File: src/rtl/sram_arb_pkg.sv
// Shared AHB-Lite encodings, FSM state type and request legality check
// for the two-port SRAM arbiter.
package sram_arb_pkg;

  // AHB transfer type codes
  localparam logic [1:0] HTRANS_IDLE   = 2'b00;
  localparam logic [1:0] HTRANS_BUSY   = 2'b01;
  localparam logic [1:0] HTRANS_NONSEQ = 2'b10;
  localparam logic [1:0] HTRANS_SEQ    = 2'b11;

  // AHB transfer size codes (32-bit bus, word is the widest)
  localparam logic [2:0] HSIZE_BYTE = 3'b000;
  localparam logic [2:0] HSIZE_HALF = 3'b001;
  localparam logic [2:0] HSIZE_WORD = 3'b010;

  // AHB response codes
  localparam logic [1:0] HRESP_OKAY  = 2'b00;
  localparam logic [1:0] HRESP_ERROR = 2'b01;

  // Only single transfers are ever issued
  localparam logic [2:0] HBURST_SINGLE = 3'b000;

  typedef enum logic [1:0] {
    ST_IDLE,
    ST_ADDR,
    ST_DATA,
    ST_RESP
  } arb_state_e;

  // A request is legal when its size is byte/half/word and the address is
  // naturally aligned for that size.
  function automatic logic req_legal(input logic [1:0] size, input logic [1:0] addr_lo);
    logic ok;
    case (size)
      2'b00:   ok = 1'b1;
      2'b01:   ok = ~addr_lo[0];
      2'b10:   ok = (addr_lo == 2'b00);
      default: ok = 1'b0;
    endcase
    return ok;
  endfunction

endpackage

File: src/rtl/sram_rr_pick.sv
// Two-way round-robin picker. The priority bit flips to the port that was
// not granted whenever a grant is taken, so a lone requester always wins
// and two persistent requesters alternate.
module sram_rr_pick (
  input  logic       clk,
  input  logic       srst,
  input  logic [1:0] req,
  input  logic       advance,
  output logic [1:0] gnt
);

  logic prio_q;   // 0: port A favoured, 1: port B favoured
  logic prio_d;

  // One-hot grant from the request vector and current priority
  always_comb begin
    gnt = 2'b00;
    case (req)
      2'b01:   gnt = 2'b01;
      2'b10:   gnt = 2'b10;
      2'b11:   gnt = prio_q ? 2'b10 : 2'b01;
      default: gnt = 2'b00;
    endcase
    prio_d = advance ? gnt[0] : prio_q;
  end

  // Priority register, A favoured out of reset
  always_ff @(posedge clk) begin
    if (srst) prio_q <= 1'b0;
    else      prio_q <= prio_d;
  end

endmodule

File: src/rtl/sram_ahb_arb.sv
// Two-requester arbiter and AHB-Lite single-transfer sequencer in front of
// one SRAM slave port. One transfer is outstanding at a time; all bus and
// response outputs are registered alongside the state.
module sram_ahb_arb
  import sram_arb_pkg::*;
#(
  parameter int AW  = 32,
  parameter int DW  = 32,
  parameter int TMO = 16
) (
  input  logic          hclk,
  input  logic          hreset,
  input  logic          test_mode,
  input  logic          a_valid,
  output logic          a_ready,
  input  logic          a_write,
  input  logic [1:0]    a_size,
  input  logic [AW-1:0] a_addr,
  input  logic [DW-1:0] a_wdata,
  output logic          a_rsp_valid,
  output logic          a_rsp_err,
  input  logic          b_valid,
  output logic          b_ready,
  input  logic          b_write,
  input  logic [1:0]    b_size,
  input  logic [AW-1:0] b_addr,
  input  logic [DW-1:0] b_wdata,
  output logic          b_rsp_valid,
  output logic          b_rsp_err,
  output logic [DW-1:0] rsp_rdata,
  output logic          hsel,
  output logic          hwrite,
  output logic [1:0]    htrans,
  output logic [2:0]    hsize,
  output logic [2:0]    hburst,
  output logic [AW-1:0] haddr,
  output logic [DW-1:0] hwdata,
  output logic          hready,
  input  logic          hready_resp,
  input  logic [1:0]    hresp,
  input  logic [DW-1:0] hrdata
);

  localparam int CW = $clog2(TMO + 1);

  arb_state_e    state_q, state_d;
  logic          owner_q, owner_d;        // 0: A, 1: B
  logic          write_q, write_d;
  logic [1:0]    size_q, size_d;
  logic [AW-1:0] addr_q, addr_d;
  logic [DW-1:0] wdata_q, wdata_d;
  logic [CW-1:0] cnt_q, cnt_d;
  logic          hsel_q, hsel_d;
  logic [1:0]    htrans_q, htrans_d;
  logic          hwrite_q, hwrite_d;
  logic [2:0]    hsize_q, hsize_d;
  logic [AW-1:0] haddr_q, haddr_d;
  logic [DW-1:0] hwdata_q, hwdata_d;
  logic          a_rsp_valid_q, a_rsp_valid_d, b_rsp_valid_q, b_rsp_valid_d;
  logic          a_rsp_err_q, a_rsp_err_d, b_rsp_err_q, b_rsp_err_d;
  logic [DW-1:0] rsp_rdata_q, rsp_rdata_d;

  logic [1:0]    gnt;
  logic          grant_ok;
  logic          rsp_fire, rsp_err;
  logic          sel_write;
  logic [1:0]    sel_size;
  logic [AW-1:0] sel_addr;
  logic [DW-1:0] sel_wdata;

  // New grants only from IDLE and only while no test mode is active
  assign grant_ok = (state_q == ST_IDLE) && !test_mode;

  sram_rr_pick u_pick (
    .clk     (hclk),
    .srst    (hreset),
    .req     ({b_valid, a_valid} & {2{grant_ok}}),
    .advance (|gnt),
    .gnt     (gnt)
  );

  assign a_ready = gnt[0];
  assign b_ready = gnt[1];

  // Mux the winning requester's fields for capture
  always_comb begin
    sel_write = gnt[1] ? b_write : a_write;
    sel_size  = gnt[1] ? b_size  : a_size;
    sel_addr  = gnt[1] ? b_addr  : a_addr;
    sel_wdata = gnt[1] ? b_wdata : a_wdata;
  end

  // Next-state and next-output logic for the transfer sequencer
  always_comb begin
    state_d     = state_q;
    owner_d     = owner_q;
    write_d     = write_q;
    size_d      = size_q;
    addr_d      = addr_q;
    wdata_d     = wdata_q;
    cnt_d       = cnt_q;
    rsp_rdata_d = rsp_rdata_q;
    hsel_d      = 1'b0;
    htrans_d    = HTRANS_IDLE;
    hwrite_d    = 1'b0;
    hsize_d     = HSIZE_BYTE;
    haddr_d     = '0;
    hwdata_d    = '0;
    rsp_fire    = 1'b0;
    rsp_err     = 1'b0;
    case (state_q)
      ST_IDLE: begin
        if (|gnt) begin
          owner_d = gnt[1];
          write_d = sel_write;
          size_d  = sel_size;
          addr_d  = sel_addr;
          wdata_d = sel_wdata;
          if (req_legal(sel_size, sel_addr[1:0])) begin
            state_d  = ST_ADDR;
            hsel_d   = 1'b1;
            htrans_d = HTRANS_NONSEQ;
            hwrite_d = sel_write;
            hsize_d  = {1'b0, sel_size};
            haddr_d  = sel_addr;
          end else begin
            // Rejected without touching the bus
            state_d     = ST_RESP;
            rsp_fire    = 1'b1;
            rsp_err     = 1'b1;
            rsp_rdata_d = '0;
          end
        end
      end
      ST_ADDR: begin
        if (hready_resp) begin
          state_d  = ST_DATA;
          cnt_d    = '0;
          hwdata_d = write_q ? wdata_q : '0;
        end else begin
          hsel_d   = 1'b1;
          htrans_d = HTRANS_NONSEQ;
          hwrite_d = write_q;
          hsize_d  = {1'b0, size_q};
          haddr_d  = addr_q;
        end
      end
      ST_DATA: begin
        if (hready_resp) begin
          state_d     = ST_RESP;
          rsp_fire    = 1'b1;
          rsp_err     = (hresp != HRESP_OKAY);
          rsp_rdata_d = (!write_q && hresp == HRESP_OKAY) ? hrdata : '0;
        end else if (cnt_q >= CW'(TMO - 1)) begin
          // This is the TMO-th stalled data cycle: give up
          state_d     = ST_RESP;
          cnt_d       = CW'(TMO);
          rsp_fire    = 1'b1;
          rsp_err     = 1'b1;
          rsp_rdata_d = '0;
        end else begin
          cnt_d    = cnt_q + CW'(1);
          hwdata_d = write_q ? wdata_q : '0;
        end
      end
      ST_RESP: state_d = ST_IDLE;
      default: state_d = ST_IDLE;
    endcase
    a_rsp_valid_d = rsp_fire & ~owner_d;
    b_rsp_valid_d = rsp_fire &  owner_d;
    a_rsp_err_d   = rsp_fire & rsp_err & ~owner_d;
    b_rsp_err_d   = rsp_fire & rsp_err &  owner_d;
  end

  // State, captured request and registered outputs
  always_ff @(posedge hclk) begin
    if (hreset) begin
      state_q       <= ST_IDLE;
      owner_q       <= 1'b0;
      write_q       <= 1'b0;
      size_q        <= 2'b00;
      addr_q        <= '0;
      wdata_q       <= '0;
      cnt_q         <= '0;
      hsel_q        <= 1'b0;
      htrans_q      <= HTRANS_IDLE;
      hwrite_q      <= 1'b0;
      hsize_q       <= HSIZE_BYTE;
      haddr_q       <= '0;
      hwdata_q      <= '0;
      a_rsp_valid_q <= 1'b0;
      b_rsp_valid_q <= 1'b0;
      a_rsp_err_q   <= 1'b0;
      b_rsp_err_q   <= 1'b0;
      rsp_rdata_q   <= '0;
    end else begin
      state_q       <= state_d;
      owner_q       <= owner_d;
      write_q       <= write_d;
      size_q        <= size_d;
      addr_q        <= addr_d;
      wdata_q       <= wdata_d;
      cnt_q         <= cnt_d;
      hsel_q        <= hsel_d;
      htrans_q      <= htrans_d;
      hwrite_q      <= hwrite_d;
      hsize_q       <= hsize_d;
      haddr_q       <= haddr_d;
      hwdata_q      <= hwdata_d;
      a_rsp_valid_q <= a_rsp_valid_d;
      b_rsp_valid_q <= b_rsp_valid_d;
      a_rsp_err_q   <= a_rsp_err_d;
      b_rsp_err_q   <= b_rsp_err_d;
      rsp_rdata_q   <= rsp_rdata_d;
    end
  end

  assign hsel        = hsel_q;
  assign htrans      = htrans_q;
  assign hwrite      = hwrite_q;
  assign hsize       = hsize_q;
  assign hburst      = HBURST_SINGLE;
  assign haddr       = haddr_q;
  assign hwdata      = hwdata_q;
  assign hready      = hready_resp;
  assign a_rsp_valid = a_rsp_valid_q;
  assign b_rsp_valid = b_rsp_valid_q;
  assign a_rsp_err   = a_rsp_err_q;
  assign b_rsp_err   = b_rsp_err_q;
  assign rsp_rdata   = rsp_rdata_q;

endmodule

File: config.mk
export PLATFORM = ihp-sg13g2
export DESIGN_NAME = sram_ahb_arb
export DESIGN_NICKNAME = d
export VERILOG_FILES = /design/src/rtl/sram_arb_pkg.sv /design/src/rtl/sram_rr_pick.sv /design/src/rtl/sram_ahb_arb.sv
export SDC_FILE = /design/constraint.sdc
export NUM_CORES = 1
export LEC_CHECK = 0
export BUFFER_PORTS_ARGS = -buffer_cell sg13g2_buf_4
export CAP_MARGIN = 10
export CORE_MARGIN = 25
export CORE_UTILIZATION = 40
export CTS_CLUSTER_DIAMETER = 100
export DETAILED_ROUTE_END_ITERATION = 10
export PLACE_DENSITY = 0.68
export SKIP_CTS_REPAIR_TIMING = 1
export SLEW_MARGIN = 20
export SYNTH_ARGS = -nofsm -noshare
export SYNTH_HDL_FRONTEND = slang
export SYNTH_SLANG_ARGS = --single-unit
File: constraint.sdc
create_clock -name hclk -period 1.3 [get_ports hclk]
set_input_delay 0.13 -clock hclk [delete_from_list [all_inputs] [get_ports hclk]]
set_output_delay 0.13 -clock hclk [all_outputs]
set_load 0.005 [all_outputs]
==> impl_results.md, run 1 <==
- Clk slew on worst S/H paths: approximately 0.030 ns
- Grt Metal3 use: 0.134
- Root buf cell: buf_8
- Metal4 usage: 0.00259
- Vias: about 7400
- Top cell by count, worst path: buf_8
- Final WS setup: -0.102 ns
- Share of layout cells above drive strength 1: 0.265
- Vias per cell: roughly 5
- Fillers: 1792
- Vias in the first global route: 7596
- Max incr delay on CP: approximately 0.27 ns
- Max Cap Violations: 0
- Cell Chain, Critical Path: nor3_2 -> nand3_1 -> buf_1 -> mux2_1 -> a221oi_1 -> buf_8 -> buf_8 -> a21o_1
- Simple-gate portion of the synthesized area: 0.221
- Nets: between 1500 and 2000
- Pins over their fanout limit: 1
- Final ANT Viol Nets: 0
- Sw power: roughly 2.6 mW
- Input/output buffers: between 200 and 300
- Sink Count: 180
- Setup crit end kind: flip-flop
- Max clock buf depth: 3
- Hold/Removal Path Class: in2reg
- Worst-Margin Slew: slightly below 0.3 ns
- DIE HEIGHT: 243 µm
- Cell Int Power: 12.4 mW
- GPL Wtd Cong: between 0.6 and 0.7
- Commonest non-fill, non-tap cell in the layout: buf_4
- Mux cell area share after synthesis: 0.00485
- Net Sw Frac: 0.173
- Buf/Inv on CP: 3
- Final setup viols: 33
- Crit path launch type: flip-flop
- Final hold vios: 0
- Placed cell area: roughly 21000 µm²
- Routed WL per cell: about 26 µm
- Compound-Gate Fraction of Synth Area: 0.114
- CP Data Required Time: roughly 1.6 ns
- Post-Synthesis Cells: ~880
- Pin count of the biggest net entering global routing: 17
- Max Freq: about 0.7 GHz
- First-pass GRT wire length: around 55000 µm
- Clock latency on the worst-skew pair: around 0.38 ns
- Synth Register Bits: 180
- Register Area: around 8800 µm²
- TritonCTS clock tree: done
- Site row count: 50
- CP top delay family: compound AO/OA/AOI/OAI gates
- PwrDens: around 640 nW/µm²
- Maximum VDD drop: 11.4 mV
- Number of antenna diodes: 0
- # Taps: 0
- Most frequent cells in the layout: 287 x buf_4, 180 x tiehi, 178 x dfrbpq_1
- Design area: around 24000 µm²
- Area delta synth->final: 57.4%
- Critical path class: reg2reg
- Fin crit share: 1.08
- Grt total ovfl: 0
- Crit path time final: around 1.4 ns
- Die X: 243 µm
- HPWL Detailed: between 30000 and 40000 µm
- Crit Path Max Fanout: 8
- Power share of the combinational group: 0.105
- Metal2 usage: 0.202
- Io pins: between 200 and 300
- Post-synth top flop: dfrbpq_1
- Largest family of logic cells by synthesized area: simple AND/OR/NAND/NOR gates
- Share of the yosys chip area belonging to registers: 0.589
- Busiest metal layer after global routing: Metal2
- CTS Buf Count: roughly 50
- Synth cell types: 29
- Power share of the sequential group: 0.532
- CP max stage cell: a221oi_1
- Total die area: approximately 60000 µm²
- Syn_area_per_cell: roughly 17 µm²
- Initial antenna violation count: 0
- DR iter-0 viols: roughly 440
- DRT Pass-1 Iters: 4
- CP arrival: ~1.7 ns
- Max Slew Vio Count: 0
- Initial Utilization: 0.410
- Post-synthesis xor/xnor area fraction: 0.00194
- Detailed Route WL: 39300 µm
- Pleak: 1020 nW
- Total core area: 36500 µm²
- Clk_skew: between 0.015 and 0.02 ns
- Multi-input logic area: approximately 5100 µm²
- RSZ-0062 raised after global routing: true
- Failing checks: max-fanout violations, negative setup slack
- Synth warnings: 1
- Mapped Area: 15000 µm²
- Remaining DRCs: 0
- Pwr Total: 15.0 mW
- GR Util All Layers: 0.0831
- Relative slew margins: 0.885
- Status: complete, but fails checks
- Clock share of power: 0.364
- H-tree depth: 5
-- through the flow --
stage,hold WS [ns],setup slack [ns],utilization,setup TNS [ns],instances
floorplan,0.255,0.0127,-,0,1058
global placement,0.259,-0.0431,0.573,-0.816,1372
detailed placement,0.262,-0.110,0.573,-2.54,1372
CTS,-0.0483,-0.168,0.616,-2.56,1433
global route,0.000565,-0.139,0.646,-3.89,1492
finish,0.0136,-0.102,0.646,-2.12,1492
-- final cells by class --
class	count	share of cell area
tie cells	185	0.0570
flip-flops and latches	180	0.374
multi-input cells	548	0.218
repair buffers	444	0.267
inverters	74	0.0172
clock buffers	49	0.0638
clock inverters	12	0.00277
-- power groups by stage --
stage	Clock, mW	Sequential (mW)	Combinational (mW)
2_1_floorplan	0	8.03	0.713
3_3_place_gp	0	8.05	1.37
3_5_place_dp	0	8.06	1.39
5_1_grt	5.83	8.01	1.74
6_report	5.47	8.00	1.57
4_1_cts	5.55	8.00	1.39
-- tightest hold or removal path, delay by kind of cell --
kind / cells / cell delay [ns]
buffers and inverters: 2 / 0.09
AOI/OAI and AO/OA: 2 / 0.11
and+or+nand+nor: 1 / 0.03
-- path summary, 6_finish.rpt --
check	startpoint	to	cells after the start	slack, ns
worst min-delay path	b_wdata[9]	wdata_q[9]	5	0.01
worst max register to register	state_q[1]	rsp_rdata[30]	8	-0.10
worst max-delay path	state_q[1]	rsp_rdata[30]	8	-0.10
worst min register to register	wdata_q[12]	hwdata[12]	1	0.26
-- cells by family after synthesis --
group           Yosys count
compound gates          154
xor+xnor                  2
buf+inv                 145
flops                   180
mux                       4
other cells               2
simple gates            388
-- per-layer routing --
metal	vias to the layer above	wire, µm
Metal5	-	11
Metal4	4	551
Metal3	88	17100
Metal2	3228	21600
Metal1	4069	-
-- Yosys cell counts, drive strengths merged (3+ instances only) --
master,count,area share
a21o,33,0.028
or3,3,0.0025
nor4,7,0.0065
dfrbpq,180,0.59
nand2,38,0.018
a21oi,47,0.028
buf,71,0.041
or2,4,0.0024
o21ai,37,0.022
inv,74,0.027
nand3,6,0.0036
and2,134,0.081
nor3,71,0.044
nor2,111,0.054
a221oi,35,0.034
nand2b,5,0.0030
mux2,4,0.0048
nor2b,5,0.0030
-- state kept, by name (all words and copies together), names as in the netlist, 2 cells and up --
register   cells
addr_q        32
cnt_q          5
haddr         32
hsize          2
hwdata        32
rsp_rdata     32
size_q         2
state_q        2
wdata_q       32
Power figures use the tool's default switching activity.
==> run 2, diff against run 1 <==
Settings changed: CORE_ASPECT_RATIO set to 0.5, SYNTH_HIERARCHICAL set to 1.
==> run 2 against run 1 <==
Effect of this change:
- the flow still finishes with violations (max-fanout violations, negative setup slack)
- sequential cell count stayed put
- utilization is 3.8 points higher
- wire length is 0.83% higher
- maximum frequency is 18% lower
- cell area is 4.8% higher
- first-iteration DRC count is 19% lower
- global-route usage is 0.41 points lower
- cell count is 4.3% higher
- worst setup slack worse by 0.30 ns
- critical path type unchanged
- critical endpoint is now b_rsp_valid
- largest power group unchanged
==> impl_results.md, run 2 <==
- GR Util All Layers: 0.0790 (-0.00411)
- CP max stage cell: dfrbpq_1
- Die X: 323 µm (+33%)
- Dpl cells: 1436 (+4.7%)
- R2R Setup Slk: -0.40 ns (-0.30 ns)
- Site row count: 35 (-30%)
- Worst-Margin Slew: 0.211 ns (-0.0783 ns)
- Clock latency on the worst-skew pair: 0.37 ns (about the same)
- Area contributors post-synth: dfrbpq_1 59%, o21ai_1 8.0%, nand2_1 6.6%, a21oi_1 5.0%, nor2_1 4.4%
- Max Cap Violations: 0 (unchanged)
- Final ANT Viol Nets: 0 (unchanged)
- Crit Path Max Fanout: 8 (unchanged)
- Top cells by count, synth: 180 x dfrbpq_1, 136 x nand2_1, 132 x o21ai_1, 91 x nor2_1, 82 x a21oi_1
- Share of the yosys chip area belonging to registers: 0.591 (+0.00187)
- Synth Register Bits: 180 (unchanged)
- Pwr Total: 17.6 mW (+17%)
- Hold Path Origin: b_addr[14]
- DRT Pass-1 Iters: 5 (+1)
- Share of the synthesized area in the top cell type: 0.591 (+0.00187)
- Final hold vios: 0 (unchanged)
- DR iter-0 viols: 360 (-19%)
- Area delta synth->final: 65.5%
- Post-Synthesis Cells: 890 (+1.7%)
- PwrDens: 711 nW/µm² (+11%)
- Maximum VDD drop: 15.1 mV (+33%)
- Fin util: 0.685 (+0.0384)
- Post-synth top flop: dfrbpq_1
- Simple-gate portion of the synthesized area: 0.220 (-0.00112)
- GPL Wtd Cong: 0.547 (-10%)
- Syn_area_per_cell: 16.8 µm² (-2.0%)
- Max Freq: 0.588 GHz (-18%)
- Pin count of the biggest net entering global routing: 17 (unchanged)
- Clock share of power: 0.312 (-0.052)
- Final WS setup: -0.401 ns (-0.299 ns)
- Vias per cell: 4.96 (+0.25%)
- Hold Crit Endpoint: haddr[14]
- Power share of the combinational group: 0.196 (+0.091)
- Total die area: 60300 µm² (+1.7%)
- H-tree depth: 5 (unchanged)
- Post-synthesis xor/xnor area fraction: 0 (-0.00194)
- Input/output buffers: 281 (unchanged)
- Detailed Route WL: 39600 µm (+0.83%)
- Initial Utilization: 0.414 (+0.00323)
- Synth warnings: 4 (+3)
- Hold Slack: 0.0220 ns (+0.00846 ns)
- Max Slew Vio Count: 0 (unchanged)
- DIE HEIGHT: 187 µm (-23%)
- TritonCTS clock tree: done
- Pins over their fanout limit: 1 (unchanged)
- Pleak: 947 nW (-6.8%)
- Sink Count: 180 (unchanged)
- First-pass GRT wire length: 54800 µm (-0.94%)
- Top cell by count, worst path: buf_8
- Routed WL per cell: 25.4 µm (-3.3%)
- Buf/Inv on CP: 4 (+1)
- Root buf cell: buf_8
- Fin crit share: 1.31 (+0.230)
- Remaining DRCs: 0 (unchanged)
- Most frequent cells in the layout: 294 x buf_4, 180 x dfrbpq_1, 180 x tiehi
- CP arrival: 1.95 ns (+0.29 ns)
- Max clock buf depth: 3 (unchanged)
- Crit path time final: 1.70 ns (+0.299 ns)
- Sw power: 3.57 mW (+37%)
- Total core area: 36100 µm² (-1.1%)
- Synth area leader: dfrbpq_1
- Net Sw Frac: 0.203 (+0.0303)
- RSZ-0062 raised after global routing: true
- Crit path launch type: flip-flop
- Vias in the first global route: 7620 (+0.32%)
- CP Data Required Time: 1.55 ns (about the same)
- # Taps: 0 (unchanged)
- CP top delay family: simple AND/OR/NAND/NOR gates
- Io pins: 287 (unchanged)
- Reg2reg start: state_q[1]
- Synth cell types: 28 (-3.4%)
- Mux cell area share after synthesis: 0.00243 (-0.00242)
- Clk_skew: 0.00562 ns (-0.0105 ns)
- Largest family of logic cells by synthesized area: simple AND/OR/NAND/NOR gates
- Reg2Reg Depth: 14 (+6)
- Mapped Area: 14900 µm² (-0.32%)
- Failing checks: max-fanout violations, negative setup slack
- Cell Int Power: 14.0 mW (+12%)
- HPWL Detailed: 31200 µm (+0.45%)
- Setup crit end kind: flip-flop
- Status: complete, but fails checks
- Place WS: -0.414 ns (-0.304 ns)
- Worst R2R End: b_rsp_valid
- Post-Layout Cell Count: 1556 (+4.3%)
- Critical path class: reg2reg
- Power share of the sequential group: 0.492 (-0.040)
- Initial antenna violation count: 0 (unchanged)
- Share of layout cells above drive strength 1: 0.326 (+0.0611)
- Compound-Gate Fraction of Synth Area: 0.136 (+0.0219)
- Grt total ovfl: 0 (unchanged)
- Worst Hold Path Cells: 3 (-2)
- Vias: 7725 (+4.5%)
- Commonest non-fill, non-tap cell in the layout: buf_4
- Cell Chain, Critical Path: or2_1 -> nor2_2 -> and2_1 -> nand2b_1 -> and2_2 -> buf_1 -> buf_8 -> nand3b_1 -> a21oi_2 -> nand2_2 -> a21oi_2 -> buf_8 -> buf_8 -> and2_1
- Number of antenna diodes: 0 (unchanged)
- Relative slew margins: 0.916 (+0.0312)
- CTS Buf Count: 49 (unchanged)
- Final setup viols: 143 (+330%)
- Hold/Removal Path Class: in2reg
- Clk slew on worst S/H paths: 0.03 ns (about the same)
- Cell with the most instances after synthesis: dfrbpq_1
- Nets: 1720 (+3.9%)
- Fillers: 1684 (-6.0%)
- Max incr delay on CP: 0.18 ns (-0.09 ns)
## run 2: cell count changes after synthesis, sizes merged, moves of 35 or more
cell,delta
a221oi,-35
a21oi,+35
and2,-89
o21ai,+95
nor3,-62
inv,-68
nor2b,+65
nand2,+99
## run 2: final cells by class
cell class,instances,area (µm²),share of cell area
clock buffers,49,1500,0.0609
multi-input cells,627,5700,0.231
tie cells,185,1340,0.0544
clock inverters,12,65.3,0.00265
repair buffers,497,7230,0.293
inverters,6,34.5,0.00140
flip-flops and latches,180,8820,0.357
## run 2: layer usage
metal / track usage / wire (µm) / vias up / part of all wire
Metal1: - / - / 4191 / -
Metal2: 0.220 / 24900 / 3421 / 0.63
Metal3: 0.109 / 13900 / 111 / 0.35
Metal4: 0 / 792 / 2 / 0.020
Metal5: 0 / 35 / - / 0.00088
## run 2: how the worst max path moves through the flow
| stage | startpoint | endpoint | slack [ns] | cells after the start |
|---|---|---|---|---|
| floorplan | state_q[0] | haddr[10] | -0.31 | 13 |
| global route | state_q[1] | b_rsp_err | -0.53 | 13 |
| detailed placement | state_q[1] | haddr[18] | -0.41 | 15 |
| global placement | state_q[1] | haddr[18] | -0.29 | 14 |
| finish | state_q[1] | b_rsp_valid | -0.40 | 14 |
| CTS | state_q[1] | haddr[18] | -0.43 | 15 |
## run 2: per-stage QoR
step | instance area, µm² | setup TNS, ns
finish | 24700 | -37.67
floorplan | 16600 | -32.22
detailed placement | 21300 | -34.37
CTS | 22800 | -36.17
global route | 24700 | -52.92
global placement | 21300 | -24.76
## run 2: cell families after synthesis
group,count (synthesis)
muxes,2
buffers and inverters,80
and+or+nand+nor,403
other,3
DFF,180
AOI/OAI and AO/OA,222
## run 2: power by group through the flow
stage               Sequential [mW]  Combinational (mW)  Clock [mW]
floorplan                      8.64                1.76           0
global placement               8.69                2.62           0
detailed placement             8.71                2.69           0
CTS                            8.65                2.70        5.56
global route                   8.69                3.75        5.80
finish                         8.65                3.44        5.47
## run 2: tightest hold or removal path, stage by stage
cell and delay (ns):
buf_4 0.06, a21oi_2 0.09, o21ai_1 0.07
